This run uses the ASAP7 PDK with modified .lib files. The gates' delay, capacitance and power values were changed, so the results differ from those of the original ASAP7. The other PDK files (.lef, .gds, wire RC) are unchanged.

`src/rtl/fft_pkg.sv`:
```
// fft_pkg
// Shared definitions for the FFT datapath blocks.
//   calc_two_pi_q : 2*pi scaled by 2^bits, rounded to nearest integer
//   TWO_PI_Q      : 2*pi in Q(FRAC_BITS+GUARD_BITS) for the default angle format
//   angle_t       : signed angle word in the default Q16.16 radian format
//   state_t       : control states of the twiddle angle generator
package fft_pkg;

    localparam int FRAC_BITS  = 16;
    localparam int GUARD_BITS = 16;
    localparam int ANGLE_W    = 32;

    // Elaboration-time only. Doubling in a loop keeps the scaling exact in
    // real arithmetic. The final integer conversion rounds to nearest.
    function automatic logic [63:0] calc_two_pi_q(input int bits);
        real v;
        v = 6.283185307179586476925;
        for (int i = 0; i < bits; i++) begin
            v = v * 2.0;
        end
        return 64'(longint'(v));
    endfunction

    localparam logic [63:0] TWO_PI_Q = calc_two_pi_q(FRAC_BITS + GUARD_BITS);

    typedef logic signed [ANGLE_W-1:0] angle_t;

    typedef enum logic [1:0] {
        ST_IDLE,
        ST_RUN,
        ST_ERR
    } state_t;

endpackage

```
`src/rtl/twiddle_angle_gen.sv`:
```
// twiddle_angle_gen
// Streams the twiddle angles for one radix-2 FFT stage, one per handshake.
// For stage s, the angles are ordered by group first and then by k inside
// the group. Each angle is -k*2*pi/2^s, or the positive value for an inverse
// transform. The angle is built with an accumulator, so the block needs no
// multiplier and no table.
// Ports:
//   i_clk      clock; all state changes on the rising edge
//   i_rst      synchronous active-high reset
//   i_start    frame request; honoured when idle or on the last-beat handshake
//   i_stage    FFT stage, legal range 1..LOG2N
//   i_inverse  1 gives positive (IFFT) angles
//   i_ready    consumer accepts the current beat
//   o_busy     a frame is in progress
//   o_valid    o_angle / o_k / o_last are valid
//   o_angle    signed Q(W-FRAC).FRAC angle in radians
//   o_k        butterfly index inside its group
//   o_last     final beat of the frame
//   o_err      one-cycle pulse after an illegal stage request
module twiddle_angle_gen
    import fft_pkg::*;
#(
    parameter int LOG2N = 6,
    parameter int W     = 32,
    parameter int FRAC  = 16,
    parameter int GUARD = 16
) (
    input  logic                              i_clk,
    input  logic                              i_rst,
    input  logic                              i_start,
    input  logic [$clog2(LOG2N+1)-1:0]        i_stage,
    input  logic                              i_inverse,
    input  logic                              i_ready,
    output logic                              o_busy,
    output logic                              o_valid,
    output logic [W-1:0]                      o_angle,
    output logic [((LOG2N > 1) ? LOG2N-1 : 1)-1:0] o_k,
    output logic                              o_last,
    output logic                              o_err
);

    localparam int KW = (LOG2N > 1) ? LOG2N - 1 : 1;
    localparam int AW = W + GUARD;

    localparam logic [63:0]   TWO_PI_RAW = calc_two_pi_q(FRAC + GUARD);
    localparam logic [AW-1:0] TWO_PI_ACC = AW'(TWO_PI_RAW);
    localparam logic [AW-1:0] ROUND_HALF = AW'(1) << (GUARD - 1);

    state_t        state;
    logic [AW-1:0] acc;
    logic [AW-1:0] step;
    logic [KW-1:0] g_cnt;
    logic [KW-1:0] half_m;
    logic [KW-1:0] groups_m;
    logic          inv_q;

    logic          stage_legal;
    int            shift_amt;
    logic [KW-1:0] new_half_m;
    logic [KW-1:0] new_groups_m;
    logic [AW-1:0] new_step;
    logic          handshake;
    logic          last_hs;
    logic          start_ok;
    logic          k_wrap;
    logic [KW-1:0] k_nxt;
    logic [KW-1:0] g_nxt;
    logic [AW-1:0] acc_nxt;
    logic          last_nxt;
    logic [W-1:0]  mag_nxt;
    logic [W-1:0]  angle_nxt;

    // Next-state values. Stage decoding covers the frame that would start
    // this cycle. Counter and accumulator stepping covers the beat after the
    // current one. A stage that is out of range is forced to shift by 1 so
    // that the shifters never see a negative amount. Those values are not
    // used in that case.
    always_comb begin
        stage_legal  = (i_stage != '0) && (int'(i_stage) <= LOG2N);
        shift_amt    = stage_legal ? int'(i_stage) : 1;
        new_half_m   = KW'((1 << (shift_amt - 1)) - 1);
        new_groups_m = KW'(((1 << LOG2N) >> shift_amt) - 1);
        new_step     = TWO_PI_ACC >> shift_amt;

        handshake    = o_valid & i_ready;
        last_hs      = handshake & o_last;
        start_ok     = i_start & ((state != ST_RUN) | last_hs);

        k_wrap       = (o_k == half_m);
        k_nxt        = k_wrap ? '0 : o_k + 1'b1;
        g_nxt        = k_wrap ? g_cnt + 1'b1 : g_cnt;
        acc_nxt      = k_wrap ? '0 : acc + step;
        last_nxt     = (g_nxt == groups_m) && (k_nxt == half_m);

        mag_nxt      = W'((acc_nxt + ROUND_HALF) >> GUARD);
        angle_nxt    = inv_q ? mag_nxt : ('0 - mag_nxt);
    end

    // Control FSM and registered outputs. A start takes priority over the
    // handshake that ends the current frame. Because of that, a start on the
    // last beat begins the new frame with no gap. An illegal stage goes
    // through ST_ERR for one cycle so that o_err is a single pulse. The
    // outputs hold their values whenever no handshake happens.
    always_ff @(posedge i_clk) begin
        if (i_rst) begin
            state    <= ST_IDLE;
            o_busy   <= 1'b0;
            o_valid  <= 1'b0;
            o_last   <= 1'b0;
            o_err    <= 1'b0;
            o_angle  <= '0;
            o_k      <= '0;
            g_cnt    <= '0;
            acc      <= '0;
            step     <= '0;
            half_m   <= '0;
            groups_m <= '0;
            inv_q    <= 1'b0;
        end else begin
            o_err <= 1'b0;
            if (start_ok) begin
                if (stage_legal) begin
                    state    <= ST_RUN;
                    o_busy   <= 1'b1;
                    o_valid  <= 1'b1;
                    o_last   <= (new_half_m == '0) && (new_groups_m == '0);
                    o_angle  <= '0;
                    o_k      <= '0;
                    g_cnt    <= '0;
                    acc      <= '0;
                    step     <= new_step;
                    half_m   <= new_half_m;
                    groups_m <= new_groups_m;
                    inv_q    <= i_inverse;
                end else begin
                    state   <= ST_ERR;
                    o_err   <= 1'b1;
                    o_busy  <= 1'b0;
                    o_valid <= 1'b0;
                    o_last  <= 1'b0;
                end
            end else begin
                case (state)
                    ST_RUN: begin
                        if (last_hs) begin
                            state   <= ST_IDLE;
                            o_busy  <= 1'b0;
                            o_valid <= 1'b0;
                            o_last  <= 1'b0;
                        end else if (handshake) begin
                            o_k     <= k_nxt;
                            g_cnt   <= g_nxt;
                            acc     <= acc_nxt;
                            o_angle <= angle_nxt;
                            o_last  <= last_nxt;
                        end
                    end
                    ST_ERR: begin
                        state <= ST_IDLE;
                    end
                    default: begin
                        state <= ST_IDLE;
                    end
                endcase
            end
        end
    end

endmodule

```
`config.mk`:
```
export PLATFORM = asap7
export DESIGN_NAME = twiddle_angle_gen
export DESIGN_NICKNAME = d
export VERILOG_FILES = /design/src/rtl/fft_pkg.sv /design/src/rtl/twiddle_angle_gen.sv
export SDC_FILE = /design/constraint.sdc
export NUM_CORES = 1
export LEC_CHECK = 0
export ABC_AREA = 1
export BC_NLDM_LIB_FILES = /design/modified/asap7sc7p5t_AO_RVT_FF_nldm_211120.lib /design/modified/asap7sc7p5t_INVBUF_RVT_FF_nldm_220122.lib /design/modified/asap7sc7p5t_OA_RVT_FF_nldm_211120.lib /design/modified/asap7sc7p5t_SIMPLE_RVT_FF_nldm_211120.lib /design/modified/asap7sc7p5t_SEQ_RVT_FF_nldm_220123.lib
export BUFFER_PORTS_ARGS = -buffer_cell BUFx2_ASAP7_75t_R
export CELL_PAD_IN_SITES_DETAIL_PLACEMENT = 1
export CELL_PAD_IN_SITES_GLOBAL_PLACEMENT = 2
export CORE_MARGIN = 1
export CORE_UTILIZATION = 40
export CORNER = BC
export CTS_CLUSTER_DIAMETER = 8
export DETAILED_ROUTE_END_ITERATION = 8
export PLACE_DENSITY_LB_ADDON = 0.1
export SYNTH_ARGS = -nofsm -noshare
export SYNTH_HDL_FRONTEND = slang
export SYNTH_SLANG_ARGS = --single-unit
```
`constraint.sdc`:
```
# times in ps, capacitances in fF
create_clock -name i_clk -period 540 [get_ports i_clk]
set_input_delay 27 -clock i_clk [delete_from_list [all_inputs] [get_ports i_clk]]
set_output_delay 27 -clock i_clk [all_outputs]
set_load 0.5 [all_outputs]
```
`asap7_excerpts/config.mk`:
```
# From asap7/config.mk (excerpt)
# A value set with ?= is a default, which the design's own settings replace.
export DONT_USE_CELLS          = *x1p*_ASAP7* *xp*_ASAP7*
export DONT_USE_CELLS          += SDF* ICG*
export IO_PLACER_H             ?= M4
export IO_PLACER_V             ?= M5
export PLACE_DENSITY ?= 0.60
export MIN_ROUTING_LAYER       ?= M2
export MIN_CLK_ROUTING_LAYER   ?= M4
export MAX_ROUTING_LAYER       ?= M7
```
`asap7_excerpts/tech.lef`:
```
# From asap7/lef/asap7_tech_1x_201209.lef (excerpt)
LAYER M2
  TYPE ROUTING ;
  DIRECTION HORIZONTAL ;
  WIDTH 0.018 ;
  PITCH 0.045 0.036 ;
END M2
LAYER M3
  TYPE ROUTING ;
  DIRECTION VERTICAL ;
  PITCH 0.036 ;
  WIDTH 0.018 ;
END M3
LAYER M4
  TYPE ROUTING ;
  DIRECTION HORIZONTAL ;
  PITCH 0.048 ;
  WIDTH 0.024 ;
END M4
LAYER M5
  TYPE ROUTING ;
  DIRECTION VERTICAL ;
  PITCH 0.048 ;
  WIDTH 0.024 ;
END M5
LAYER M6
  TYPE ROUTING ;
  DIRECTION HORIZONTAL ;
  PITCH 0.064 ;
  WIDTH 0.032 ;
END M6
LAYER M7
  TYPE ROUTING ;
  DIRECTION VERTICAL ;
  PITCH 0.064 ;
  WIDTH 0.032 ;
  TYPE ROUTING ;
  DIRECTION VERTICAL ;
END M7
# From asap7/lef/asap7sc7p5t_28_R_1x_220121a.lef (excerpt)
SITE asap7sc7p5t
  CLASS CORE ;
  SIZE 0.054 BY 0.270 ;
END asap7sc7p5t
```
`asap7_excerpts/setRC.tcl`:
```
# From asap7/setRC.tcl (excerpt)
# Resistance in kohm and capacitance in fF, per um of wire. Final timing uses extracted values instead.
set_layer_rc -layer M2 -resistance 4.62311E-02 -capacitance 1.84542E-01
set_layer_rc -layer M3 -resistance 3.63251E-02 -capacitance 1.53955E-01
set_layer_rc -layer M4 -resistance 2.03083E-02 -capacitance 1.89434E-01
set_layer_rc -layer M5 -resistance 1.93005E-02 -capacitance 1.71593E-01
set_layer_rc -layer M6 -resistance 1.18619E-02 -capacitance 1.76146E-01
set_layer_rc -layer M7 -resistance 1.25311E-02 -capacitance 1.47030E-01
set_wire_rc -signal -resistance 3.23151E-02 -capacitance 1.73323E-01
set_wire_rc -clock -resistance 5.13971E-02 -capacitance 1.44549E-01
```
`asap7_excerpts/modified/cells.lib`:
```
/* Modified .lib (not the original ASAP7 values) */
/* An excerpt, not the whole library; the values are the modified ones that the flow read. It holds,
   for a selection of cell families, the type with the most total area after synthesis. It also
   covers part of the worst setup path after layout. Some of that path's arcs have their delay
   table, with only the index points near the path's slews and loads. Where several tables fit an
   arc's edges, the slowest sets its delay; tables that set no delay on this path are left out.
   Further tables are examples, with their first few index points only. All files have the units and
   conditions of the first. Everything else is left out. */
/* /design/modified/asap7sc7p5t_AO_RVT_FF_nldm_211120.lib (modified) */
library (asap7sc7p5t_AO_RVT_FF_nldm_211120) {
  delay_model : table_lookup;
  capacitive_load_unit (1,ff);
  leakage_power_unit : "1pW";
  time_unit : "1ps";
  voltage_unit : "1V";
  nom_voltage : 0.77;
  lu_table_template (delay_template_7x7_x1) {
    variable_1 : input_net_transition;
    variable_2 : total_output_net_capacitance;
  }
  cell (AO21x1_ASAP7_75t_R) {
    area : 0.08748;
    leakage_power () {
      value : 65.6121;
    }
    pin (Y) {
      direction : output;
      function : "(A1 * A2) + (B)";
      timing () {
        related_pin : "A2";
        timing_sense : positive_unate;
        timing_type : combinational;
        cell_rise (delay_template_7x7_x1) {
          index_1 ("10, 20");
          index_2 ("0.72, 1.44, 2.88, 5.76");
          values ( \
            "15.8389, 18.4463, 23.128, 31.9847", \
            "18.3348, 21.006, 25.7207, 34.5167" \
          );
        }
      }
    }
    pin (A1) {
      direction : input;
      capacitance : 0.818411;
      rise_capacitance : 0.818411;
      fall_capacitance : 0.807308;
    }
    pin (A2) {
      direction : input;
      capacitance : 0.837108;
      rise_capacitance : 0.837108;
      fall_capacitance : 0.836881;
    }
    pin (B) {
      direction : input;
      capacitance : 0.837491;
      rise_capacitance : 0.8274;
      fall_capacitance : 0.837491;
    }
  }
}
/* /design/modified/asap7sc7p5t_INVBUF_RVT_FF_nldm_220122.lib (modified) */
library (asap7sc7p5t_INVBUF_RVT_FF_nldm_211120) {
  lu_table_template (delay_template_7x7_x1) {
    variable_1 : input_net_transition;
    variable_2 : total_output_net_capacitance;
  }
  power_lut_template (power_template_7x7_x1) {
    variable_1 : input_transition_time;
    variable_2 : total_output_net_capacitance;
  }
  cell (BUFx2_ASAP7_75t_R) {
    area : 0.0729;
    leakage_power () {
      value : 53.0569;
    }
    pin (Y) {
      direction : output;
      function : "A";
      timing () {
        related_pin : "A";
        timing_sense : positive_unate;
        timing_type : combinational;
        cell_rise (delay_template_7x7_x1) {
          index_1 ("5, 10, 20");
          index_2 ("1.44, 2.88");
          values ( \
            "10.6514, 12.571", \
            "11.9312, 13.846", \
            "14.1994, 16.1022" \
          );
        }
      }
    }
    pin (A) {
      direction : input;
      capacitance : 0.628976;
      rise_capacitance : 0.628976;
      fall_capacitance : 0.62861;
    }
  }
  cell (INVx1_ASAP7_75t_R) {
    area : 0.04374;
    leakage_power () {
      value : 23.1575;
    }
    pin (Y) {
      direction : output;
      function : "!A";
      timing () {
        related_pin : "A";
        timing_sense : negative_unate;
        timing_type : combinational;
        cell_fall (delay_template_7x7_x1) {
          index_1 ("10, 20, 40");
          index_2 ("0.72, 1.44, 2.88, 5.76");
          values ( \
            "5.37849, 7.22241, 10.3464, 16.3569", \
            "6.77167, 9.24578, 13.0666, 19.3368", \
            "8.50943, 11.8452, 17.0118, 24.7974" \
          );
        }
      }
      internal_power () {
        related_pin : "A";
        rise_power (power_template_7x7_x1) {
          index_1 ("5, 10");
          index_2 ("0.72, 1.44");
          values ( \
            "0.121769, 0.125411", \
            "0.117243, 0.119434" \
          );
        }
      }
    }
    pin (A) {
      direction : input;
      capacitance : 0.663205;
      rise_capacitance : 0.663168;
      fall_capacitance : 0.663205;
    }
  }
}
/* /design/modified/asap7sc7p5t_OA_RVT_FF_nldm_211120.lib (modified) */
library (asap7sc7p5t_OA_RVT_FF_nldm_211120) {
  lu_table_template (delay_template_7x7_x1) {
    variable_1 : input_net_transition;
    variable_2 : total_output_net_capacitance;
  }
  cell (OAI21x1_ASAP7_75t_R) {
    area : 0.11664;
    leakage_power () {
      value : 97.0691;
    }
    pin (Y) {
      direction : output;
      function : "(!A1 * !A2) + (!B)";
      timing () {
        related_pin : "A1";
        timing_sense : negative_unate;
        timing_type : combinational;
        cell_rise (delay_template_7x7_x1) {
          index_1 ("5, 10, 20");
          index_2 ("0.72, 1.44, 2.88");
          values ( \
            "8.0053, 10.017, 13.9093", \
            "9.586, 11.5662, 15.4704", \
            "12.224, 14.6732, 18.8554" \
          );
        }
      }
    }
    pin (A1) {
      direction : input;
      capacitance : 1.49944;
      rise_capacitance : 1.49944;
      fall_capacitance : 1.48215;
    }
    pin (A2) {
      direction : input;
      capacitance : 1.30549;
      rise_capacitance : 1.30391;
      fall_capacitance : 1.30549;
    }
    pin (B) {
      direction : input;
      capacitance : 1.66846;
      rise_capacitance : 1.66771;
      fall_capacitance : 1.66846;
    }
  }
}
/* /design/modified/asap7sc7p5t_SIMPLE_RVT_FF_nldm_211120.lib (modified) */
library (asap7sc7p5t_SIMPLE_RVT_FF_nldm_250407) {
  lu_table_template (delay_template_7x7) {
    variable_1 : input_net_transition;
    variable_2 : total_output_net_capacitance;
  }
  power_lut_template (power_template_7x7) {
    variable_1 : input_transition_time;
    variable_2 : total_output_net_capacitance;
  }
  cell (AND2x2_ASAP7_75t_R) {
    area : 0.08748;
    cell_leakage_power : 50.2642;
    leakage_power () {
      value : 50.2642;
    }
    pin (Y) {
      direction : output;
      function : "(A * B)";
      timing () {
        related_pin : "A";
        timing_sense : positive_unate;
        timing_type : combinational;
        cell_rise (delay_template_7x7) {
          index_1 ("5, 10");
          index_2 ("1.44, 2.88, 5.76");
          values ( \
            "17.5918, 20.604, 25.8001", \
            "18.766, 21.7753, 26.9646" \
          );
        }
      }
    }
    pin (A) {
      direction : input;
      capacitance : 0.718219;
      rise_capacitance : 0.718219;
      fall_capacitance : 0.70388;
    }
    pin (B) {
      direction : input;
      capacitance : 0.732804;
      rise_capacitance : 0.731697;
      fall_capacitance : 0.732804;
    }
  }
  cell (FAx1_ASAP7_75t_R) {
    area : 0.20412;
    pin (CON) {
      direction : output;
      function : "(!A * !B) + (!A * !CI) + (!B * !CI)";
      timing () {
        related_pin : "CI";
        timing_sense : negative_unate;
        timing_type : combinational;
        when : "(!A * B)";
        cell_rise (delay_template_7x7) {
          index_1 ("5, 10, 20");
          index_2 ("0.72, 1.44");
          values ( \
            "11.3188, 14.5799", \
            "12.5162, 15.7983", \
            "15.1048, 18.3722" \
          );
        }
      }
    }
    pin (SN) {
      direction : output;
      function : "(A * B * !CI) + (A * !B * CI) + (!A * B * CI) + (!A * !B * !CI)";
    }
    pin (A) {
      direction : input;
      capacitance : 2.5541;
      rise_capacitance : 2.5541;
      fall_capacitance : 2.55175;
    }
    pin (B) {
      direction : input;
      capacitance : 2.80247;
      rise_capacitance : 2.79839;
      fall_capacitance : 2.80247;
    }
    pin (CI) {
      direction : input;
      capacitance : 2.06411;
      rise_capacitance : 2.0613;
      fall_capacitance : 2.06411;
    }
  }
  cell (MAJx2_ASAP7_75t_R) {
    area : 0.13122;
    cell_leakage_power : 75.4583;
    leakage_power () {
      value : 75.4583;
    }
    pin (Y) {
      direction : output;
      function : "(A * B) + (A * C) + (B * C)";
    }
    pin (A) {
      direction : input;
      capacitance : 0.825111;
      rise_capacitance : 0.825111;
      fall_capacitance : 0.824729;
    }
    pin (B) {
      direction : input;
      capacitance : 1.56337;
      rise_capacitance : 1.54956;
      fall_capacitance : 1.56337;
    }
    pin (C) {
      direction : input;
      capacitance : 1.34632;
      rise_capacitance : 1.34314;
      fall_capacitance : 1.34632;
    }
  }
  cell (NAND2x1_ASAP7_75t_R) {
    area : 0.08748;
    cell_leakage_power : 78.1344;
    leakage_power () {
      value : 78.1344;
    }
    pin (Y) {
      direction : output;
      function : "(!A) + (!B)";
      timing () {
        related_pin : "B";
        timing_sense : negative_unate;
        timing_type : combinational;
        cell_fall (delay_template_7x7) {
          index_1 ("5, 10, 20, 40, 80");
          index_2 ("0.72, 1.44, 2.88, 5.76, 11.52");
          values ( \
            "3.86051, 5.02333, 7.27076, 11.7048, 20.5154", \
            "4.7231, 6.11561, 8.41046, 12.8553, 21.6938", \
            "5.72012, 7.56859, 10.5061, 15.1812, 24.0237", \
            "6.85053, 9.3312, 13.2168, 19.2801, 28.7251", \
            "7.97422, 11.179, 16.3905, 24.5012, 36.8045" \
          );
        }
      }
      internal_power () {
        related_pin : "B";
        rise_power (power_template_7x7) {
          index_1 ("5, 10, 20");
          index_2 ("0.72, 1.44, 2.88");
          values ( \
            "0.253812, 0.277499, 0.299171", \
            "0.231492, 0.252042, 0.275945", \
            "0.223601, 0.235895, 0.252388" \
          );
        }
      }
    }
    pin (A) {
      direction : input;
      capacitance : 1.20846;
      rise_capacitance : 1.20846;
      fall_capacitance : 1.17075;
    }
    pin (B) {
      direction : input;
      capacitance : 1.21022;
      rise_capacitance : 1.20841;
      fall_capacitance : 1.21022;
    }
  }
  cell (NOR2x1_ASAP7_75t_R) {
    area : 0.08748;
    cell_leakage_power : 28.8999;
    leakage_power () {
      value : 28.8999;
    }
    pin (Y) {
      direction : output;
      function : "(!A * !B)";
      timing () {
        related_pin : "A";
        timing_sense : negative_unate;
        timing_type : combinational;
        cell_rise (delay_template_7x7) {
          index_1 ("5, 10");
          index_2 ("0.72, 1.44");
          values ( \
            "8.64918, 11.0573", \
            "10.2028, 12.6877" \
          );
        }
      }
    }
    pin (A) {
      direction : input;
      capacitance : 1.13302;
      rise_capacitance : 1.09486;
      fall_capacitance : 1.13302;
    }
    pin (B) {
      direction : input;
      capacitance : 1.14836;
      rise_capacitance : 1.14836;
      fall_capacitance : 1.14632;
    }
  }
  cell (OR2x2_ASAP7_75t_R) {
    area : 0.08748;
    cell_leakage_power : 64.0794;
    leakage_power () {
      value : 64.0794;
    }
    pin (Y) {
      direction : output;
      function : "(A) + (B)";
      timing () {
        related_pin : "A";
        timing_sense : positive_unate;
        timing_type : combinational;
        cell_rise (delay_template_7x7) {
          index_1 ("5, 10, 20");
          index_2 ("1.44, 2.88, 5.76");
          values ( \
            "12.1411, 14.1431, 17.6724", \
            "13.4677, 15.4646, 19.0004", \
            "15.968, 17.9648, 21.4912" \
          );
        }
      }
    }
    pin (A) {
      direction : input;
      capacitance : 0.551154;
      rise_capacitance : 0.539051;
      fall_capacitance : 0.551154;
    }
    pin (B) {
      direction : input;
      capacitance : 0.54916;
      rise_capacitance : 0.54916;
      fall_capacitance : 0.548612;
    }
  }
  cell (XOR2x2_ASAP7_75t_R) {
    area : 0.16038;
    cell_leakage_power : 156.143;
    leakage_power () {
      value : 156.143;
    }
    pin (Y) {
      direction : output;
      function : "(A * !B) + (!A * B)";
      timing () {
        related_pin : "A";
        timing_sense : non_unate;
        timing_type : combinational;
        cell_rise (delay_template_7x7) {
          index_1 ("5, 10, 20");
          index_2 ("1.44, 2.88");
          values ( \
            "25.1139, 27.9245", \
            "26.7091, 29.5243", \
            "29.4835, 32.3011" \
          );
        }
      }
    }
    pin (A) {
      direction : input;
      capacitance : 1.40411;
      rise_capacitance : 1.29539;
      fall_capacitance : 1.40411;
    }
    pin (B) {
      direction : input;
      capacitance : 1.52525;
      rise_capacitance : 1.52525;
      fall_capacitance : 1.51603;
    }
  }
}
/* /design/modified/asap7sc7p5t_SEQ_RVT_FF_nldm_220123.lib (modified) */
library (asap7sc7p5t_SEQ_RVT_FF_nldm_220123) {
  lu_table_template (delay_template_7x7) {
    variable_1 : input_net_transition;
    variable_2 : total_output_net_capacitance;
  }
  power_lut_template (passive_power_template_7x1) {
    variable_1 : input_transition_time;
  }
  cell (DFFHQNx1_ASAP7_75t_R) {
    area : 0.2916;
    leakage_power () {
      value : 102.475;
    }
    pin (QN) {
      direction : output;
      function : "IQN";
      timing () {
        related_pin : "CLK";
        timing_sense : non_unate;
        timing_type : rising_edge;
        cell_rise (delay_template_7x7) {
          index_1 ("5, 10");
          index_2 ("1.44, 2.88, 5.76");
          values ( \
            "32.6359, 37.429, 45.4516", \
            "33.985, 38.7835, 46.8242" \
          );
        }
      }
    }
    pin (CLK) {
      direction : input;
      capacitance : 0.642072;
      rise_capacitance : 0.636462;
      fall_capacitance : 0.642072;
      internal_power () {
        when : "(!D * !QN)";
        fall_power (passive_power_template_7x1) {
          index_1 ("5, 10, 20");
          values ( \
            "0.956219, 0.9485, 0.941631" \
          );
        }
      }
    }
    pin (D) {
      direction : input;
      capacitance : 0.76426;
      rise_capacitance : 0.76426;
      fall_capacitance : 0.761685;
    }
    ff (IQN,IQNN) {
      clocked_on : "CLK";
      next_state : "!D";
    }
  }
}
```
# results with the modified .lib
# After elaboration in Yosys (flattened, before gate mapping)
# Index checks and enable logic that the tools add are counted.
totals:
  wordCells: 90
  register_bits: 154
  out_inout_bits: 41
  in_bits: 8
classes:
  n_lt_le_gt_ge: 1
  n_reduce_logical: 15
  add_sub_neg: 8
  eq_ne: 8
  bitwise: 5
  shifts: 3
  n_mux: 38
ops:
  columns: ["cell", "count"]
  rows:
  - ["$mux 48", 6]
  - ["$mux 32", 6]
  - ["$mux 5", 11]
  - ["$add 48x16->48 const B", 1]
  - ["$add 48x48->48", 1]
  - ["$shr 35x3->48 const A", 1]
  - ["$shl 1x32->5 const A", 1]
  - ["$sub 1x32->32 const A", 1]
  - ["$eq 5x5->1", 3]
  - ["$add 5x1->5 const B", 2]
  - ["$logic_not 5->1", 2]
  - ["$mux 1", 10]
  - ["$sub 5x2->5 const B", 2]
  - ["$mux 2", 4]
  - ["$shr 7x3->5 const A", 1]
  - ["$reduce_and 2->1", 3]
  - ["$reduce_bool 2->1", 3]
  - ["$reduce_bool 3->1", 2]
  - ["$ne 2x1->1 const B", 2]
  - ["$reduce_and 4->1", 1]
  - ["$sub 3x1->4 const B", 1]
  - ["$and 1x1->1", 3]
  - ["$le 3x3->1 const B", 1]
  - ["$logic_and 1x1->1", 3]
  - ["other kinds (7)", 7]

# Logic depth before layout (Yosys ltp)
logic_depth:
  ltp_word: 10
  ltp_mapped: 36
  depth_no_buf: 36

# Worst setup path after synthesis
# Ideal clock, no wire load.
synth_timing:
  path_kind: "register to register"
  startpoint: "register step[23]"
  endpoint: "register o_angle[25]"
  setup_time_ps: 13.0
  path_buffers: 0
  stages_incl_launch_ff: 33
  setup_slack_ps: 113.5
  t_arrival_ps: 413.4
  period_less_slack_ps: 426.5
  required_ps: 527.0
  path_cell_list: "DFFHQNx1 -> INVx3 -> NAND2x1 -> INVx1 -> FAx1 -> INVx1 -> NAND3x1 -> NAND2x1 -> NAND2x2 -> NAND2x2 -> NAND2x2 -> NAND2x2 -> NAND2x2 -> NAND2x2 -> NAND3x2 -> INVx4 -> NAND2x2 -> NOR2x2 -> NAND2x2 -> XOR2x2 -> NAND2x1 -> INVx2 -> NAND3x2 -> INVx4 -> NAND2x2 -> NAND2x2 -> NAND2x2 -> INVx2 -> NAND3x1 -> NOR2x1 -> OAI21x1 -> NAND2x1 -> INVx2"
synth_via:
  elab_chain_len: 9
synth_rtl:
  columns: ["item", "line_no", "source"]
  rows:
  - ["start, declared", "twiddle_angle_gen.sv:51", "logic [AW-1:0] step;"]
  - ["start signal, assigned", "twiddle_angle_gen.sv:131", "step <= new_step;"]
  - ["$add 48x48->48 *", "twiddle_angle_gen.sv:92", "acc_nxt = k_wrap ? '0 : acc + step;"]
  - ["$mux 48 *", "twiddle_angle_gen.sv:92", null]
  - ["$add 48x16->48 *", "twiddle_angle_gen.sv:95", "mag_nxt = W'((acc_nxt + ROUND_HALF) >> GUARD);"]
  - ["$sub 1x32->32", "twiddle_angle_gen.sv:96", "angle_nxt = inv_q ? mag_nxt : ('0 - mag_nxt);"]
  - ["$mux 32 *", "twiddle_angle_gen.sv:96", null]
  - ["$mux 32 *", "twiddle_angle_gen.sv:150", "end else if (handshake) begin"]
  - ["$mux 32 *", "twiddle_angle_gen.sv:145", "if (last_hs) begin"]
  - ["$mux 32 *", "twiddle_angle_gen.sv:143", "case (state)"]
  - ["$mux 32 *", "twiddle_angle_gen.sv:121", "if (start_ok) begin"]
  - ["end signal, assigned", "twiddle_angle_gen.sv:154", "o_angle <= angle_nxt;"]
  - ["end, declared", "twiddle_angle_gen.sv:36", "output logic [W-1:0] o_angle,"]
# Every way passes the cells marked *; elsewhere a longest branch is shown, timed or not. The select of a mux whose other input is x is not followed.
# A chain may end at the register's enable or synchronous reset.

# Worst setup path in the final report
layout_timing:
  startpoint: "register step[23]"
  endpoint: "register o_angle[23]"
# The elaborated chain is that of the path after synthesis.

# The excerpt's cells in the synthesized netlist
synth_cells_by_type:
  columns: ["cell_type", "count", "area_um2"]
  rows:
  - ["NAND2x1", 647, 56.600]
  - ["DFFHQNx1", 130, 37.908]
  - ["INVx1", 452, 19.770]
  - ["OAI21x1", 62, 7.232]
  - ["AO21x1", 78, 6.823]
  - ["XOR2x2", 35, 5.613]
  - ["NOR2x1", 62, 5.424]
  - ["OR2x2", 33, 2.887]
  - ["BUFx2", 39, 2.843]
  - ["MAJx2", 14, 1.837]
  - ["AND2x2", 15, 1.312]
  - ["FAx1", 1, 0.204]
  - ["types not in the excerpt (32)", 458, 61.119]
  - ["all cells", 2026, 209.573]

# Cell delays on the worst setup path of the routed design
# With extracted wires. A load is pins plus wire; the timer also models wire resistance, so a delay can differ from the table's value at that load.
layout_launch:
  path_kind: "register to register"
  launch_clock_arrival_ps: 54.8
layout_arcs:
  columns: ["cell_type", "arc", "edges", "input_wire_delay_ps", "input_transition_ps", "output_load_fF", "arc_delay_ps", "out_arrival_ps"]
  rows:
  - ["DFFHQNx1", "CLK -> QN", "rise -> rise", 0.0, 9.2, 4.92, 44.1, 99.0]
  - ["INVx3", "A -> Y", "rise -> fall", 0.2, 34.0, 5.27, 11.7, 110.8]
  - ["NAND2x1", "A -> Y", "fall -> rise", 0.6, 15.8, 2.21, 11.7, 123.1]
  - ["INVx1", "A -> Y", "rise -> fall", 0.2, 14.9, 2.81, 11.4, 134.8]
  - ["FAx1", "CI -> CON", "fall -> rise", 0.2, 15.8, 0.72, 14.0, 148.9]
  - ["INVx1", "A -> Y", "rise -> fall", 0.0, 21.8, 3.84, 15.3, 164.3]
  - ["NAND3x1", "C -> Y", "fall -> rise", 0.6, 21.9, 1.32, 13.8, 178.7]
  - ["NAND2x1", "B -> Y", "rise -> fall", 0.1, 15.2, 4.27, 11.5, 190.3]
  - ["NAND2x2", "B -> Y", "fall -> rise", 0.4, 18.2, 4.30, 10.9, 201.6]
  - ["NAND2x2", "B -> Y", "rise -> fall", 0.4, 14.7, 5.47, 9.0, 211.0]
  - ["NAND2x2", "B -> Y", "fall -> rise", 0.6, 13.3, 6.49, 11.6, 223.2]
  - ["NAND2x2", "B -> Y", "rise -> fall", 1.5, 20.6, 5.58, 10.3, 235.0]
  - ["[... 10 more ...]", null, null, null, null, null, null, null]
  - ["NAND3x1", "A -> Y", "fall -> rise", 0.5, 13.0, 3.94, 14.1, 395.4]
  - ["NAND2x1", "B -> Y", "rise -> fall", 0.3, 28.4, 2.54, 10.7, 406.3]
  - ["NAND2x2", "A -> Y", "fall -> rise", 0.3, 14.6, 6.89, 13.3, 420.0]
  - ["NAND2x1", "B -> Y", "rise -> fall", 1.3, 21.4, 3.25, 11.2, 432.4]
  - ["NAND2x1", "B -> Y", "fall -> rise", 0.2, 15.5, 1.28, 8.3, 440.9]
  - ["NAND2x1", "B -> Y", "rise -> fall", 0.1, 23.6, 2.99, 11.1, 452.1]
  - ["INVx1", "A -> Y", "fall -> rise", 0.2, 15.1, 2.56, 12.1, 464.5]
  - ["AO21x1", "A2 -> Y", "rise -> rise", 0.1, 17.3, 1.65, 20.9, 485.6]
  - ["NAND3x1", "A -> Y", "rise -> fall", 0.1, 15.4, 1.37, 6.8, 492.5]
  - ["NAND2x1", "B -> Y", "fall -> rise", 0.1, 17.4, 1.34, 8.9, 501.5]
  - ["NAND2x1", "B -> Y", "rise -> fall", 0.1, 12.0, 1.37, 6.2, 507.8]
  - ["INVx2", "A -> Y", "fall -> rise", 0.1, 15.0, 0.81, 5.6, 513.5]
layout_capture:
  t_arrival_ps: 513.6
  required_ps: 583.8
  setup_slack_ps: 70.3

# results with the modified .lib
==> flow_summary.ini <==
[run_status]
outcome = finished, final reports clean

[critical_path]
start_kind = flop
path_common_cell = NAND2x2
endpoint_kind = flop
critPathSlowestCell = DFFHQNx1
max_stage_delay_ps = 44
cp.required_ps = 584
path_class = flop to flop
crit_fanout = 7
arrival_ps = 514

[sta]
tightest_slew_ps = 193
fin_setup_tns_ps = 0
finalSetupViolCount = 0
drv_slew = 0
rsz0062_at_grt = no
finalHoldViolations = 0
relSlewSlack_pct = 39.5
clock_skew_ps = 9.74
period_minus_slack_ps = 470
max_freq_mhz = 2130
worst_slack_ps = 70.3
finalCritPeriodShare_pct = 87.0

[pwr]
swShare_pct = 35.0
p_int_uw = 943
leakage_nw = 132
p_clk_share_pct = 41.1
powerDensity_mw_per_mm2 = 6500
p_switching_uw = 509
comb_power_share_pct = 23.5
pwr-share-seq_pct = 35.4
ir_drop_v = 0.00274

[clocking]
cts_max_path_buffers = 2
clkTransAtPathRegs_ps = 9
numClockSinks = 130
cts_buffers = 17
cts_htree_levels = 4
cts_root_buf = BUFx8
cts_tree = done
post_cts_resized = 0
clk_latency_ps = 57

[yosys]
ys_seq_elements = 130
synth-seq-area-share_pct = 18.1
syn_area_per_cell_um2 = 0.103
synth_common_cells = 647 x NAND2x1, 452 x INVx1, 130 x DFFHQNx1
syn_nets = 2035
ys.flop_type = DFFHQNx1
yosys.area_share.simple_pct = 52.1
syn_area_um2 = 210
netlist.area_leader.share_pct = 27.0
async_flop_share_pct = 0
synth-compound-area-share_pct = 11.8
yosysMostFrequentCell = NAND2x1
yosys.area_share.adder_pct = 0.974
yosysWarnings = 1
synth_cell_type_count = 44
netlist_instances = 2026
yosysTopAreaCell = NAND2x1
synth_comb_area_leader = simple AND/OR/NAND/NOR gates
synthTopCellsByArea = NAND2x1 27%, DFFHQNx1 18%, NAND3x1 9.6%
synth_xor_area_share_pct = 3.14

[routing]
drtAntennaViolNets = 0
drtIter0Drc = 198
drc = 0
viasPerCell = 6.64
wl_um = 5070
vias = 14800
wl_per_cell_um = 2.27
first_pass_iters = 4

[placement]
place_ws_ps = 76.8
dp_hpwl_um = 4100
numPortBuffers = 48
dpl-instance-area_um2 = 214
place.gp.congestion = 0.577

[die]
rows = 84
pin_count = 49
core_um2 = 518
die_area_um2 = 619
start_util_pct = 40.5
fp.dieW_um = 24.9
die_y_um = 24.9

[final_layout]
area_delta_synth_final_pct = 6.55
n_antenna_cell = 0
nFillCells = 3595
nNetsFinal = 2060
fin_util_pct = 43.1
fin_area_um2 = 223
drive_gt1_share_pct = 18.6

[global_routing]
grt.total_usage_pct = 10.1
grt_pass1_vias = 14200
gr-total-overflow = 0
grt_pass1_wl_um = 7680
grt_max_degree = 77

[min_path]
hold_class = input pin to flop

[run]
maxCapViolCount = 0
[power groups by stage]
stage / Clock (mW) / Combinational (mW) / Sequential, mW
after floorplan: 0 / 0.318 / 0.520
after global placement: 0 / 0.341 / 0.526
after detailed placement: 0 / 0.342 / 0.526
after CTS: 0.606 / 0.344 / 0.514
after global routing: 0.617 / 0.357 / 0.513
final: 0.597 / 0.341 / 0.513
[cells by family after synthesis]
kind of cell / Yosys count
compound gates: 226
xor+xnor: 41
fa+ha+maj: 15
buf+inv: 574
flops: 130
simple gates: 1040
[per-layer routing]
layer	up-vias	track usage, %	share of wire, %	routed length (µm)
M1	6144	-	-	-
M2	8286	22.3	41	2090
M3	337	22.8	54	2730
M4	64	1.75	3.5	176
M5	0	1.62	1.3	68
M6	0	0	0	0
M7	-	0	0	0
[cell usage in the layout, fill, tap and decap left out, drive strengths merged, types with 3 or more instances in the layout]
cell type	n
NAND2	722
XOR2	35
OR4	10
NAND3	138
AO32	56
BUF	80
OR3	14
MAJ	14
INV	523
NOR2	87
DFFHQN	130
AND4	3
OAI22	14
XNOR2	6
AO21	78
CKINVDC	9
OAI21	62
OR2	35
AND2	17
OR5	5
AO221	11
AND3	6
[area by class of cell]
type	count	area, µm²	share of cell area, %
tap	168	4.90	2.19
clock inverter	15	3.47	1.55
multi-input combinational	1322	143	63.9
inverter	517	24.1	10.8
clock buffer	17	5.31	2.38
sequential	130	37.9	17.0
timing repair buffer	63	4.99	2.23
[stage by stage]
stage,cells,total power [mW],hold slack (ps)
after global routing,2232,1.49,5.26
final,2232,1.45,7.22
after detailed placement,2196,0.869,43.2
after CTS,2232,1.46,1.42
after global placement,2196,0.867,43.0
after floorplan,2026,0.837,40.2
[repair_timing]
action                                 CTS  global route
hold buffers                             4             0
endpoints found under the hold margin    6             0
setup buffers                            0             0
[critical path: cells and delay by family, from the launching register on]
kind / cells / cell delay, ps
AND/OR/NAND/NOR: 23 / 277
flip-flops: 1 / 44
AO/OA/AOI/OAI: 1 / 21
adder cells (fa/ha/maj): 1 / 14
buffers and inverters: 8 / 84
[worst paths after layout]
kind | start | cells after the start | endpoint | slack [ps]
worst min-delay path | i_inverse | 5 | inv_q$_SDFFE_PP0P_ | 7
worst max register to register | step[23]$_SDFFE_PP0P_ | 33 | o_angle[23]$_SDFFE_PP0P_ | 70
worst min register to register | o_angle[15]$_SDFFE_PP0P_ | 3 | o_angle[15]$_SDFFE_PP0P_ | 43
worst max-delay path | step[23]$_SDFFE_PP0P_ | 33 | o_angle[23]$_SDFFE_PP0P_ | 70
[flip-flops by register name, summed over array words and instances (netlist names)]
| signal | count |
|---|---|
| o_k | 5 |
| state | 2 |
| inv_q | 1 |
| o_err | 1 |
| half_m | 4 |
| o_angle | 32 |
| o_valid | 1 |
| step | 30 |
| acc | 48 |
| o_last | 1 |
| g_cnt | 5 |
Note: power is estimated with default switching activity, not from simulation.
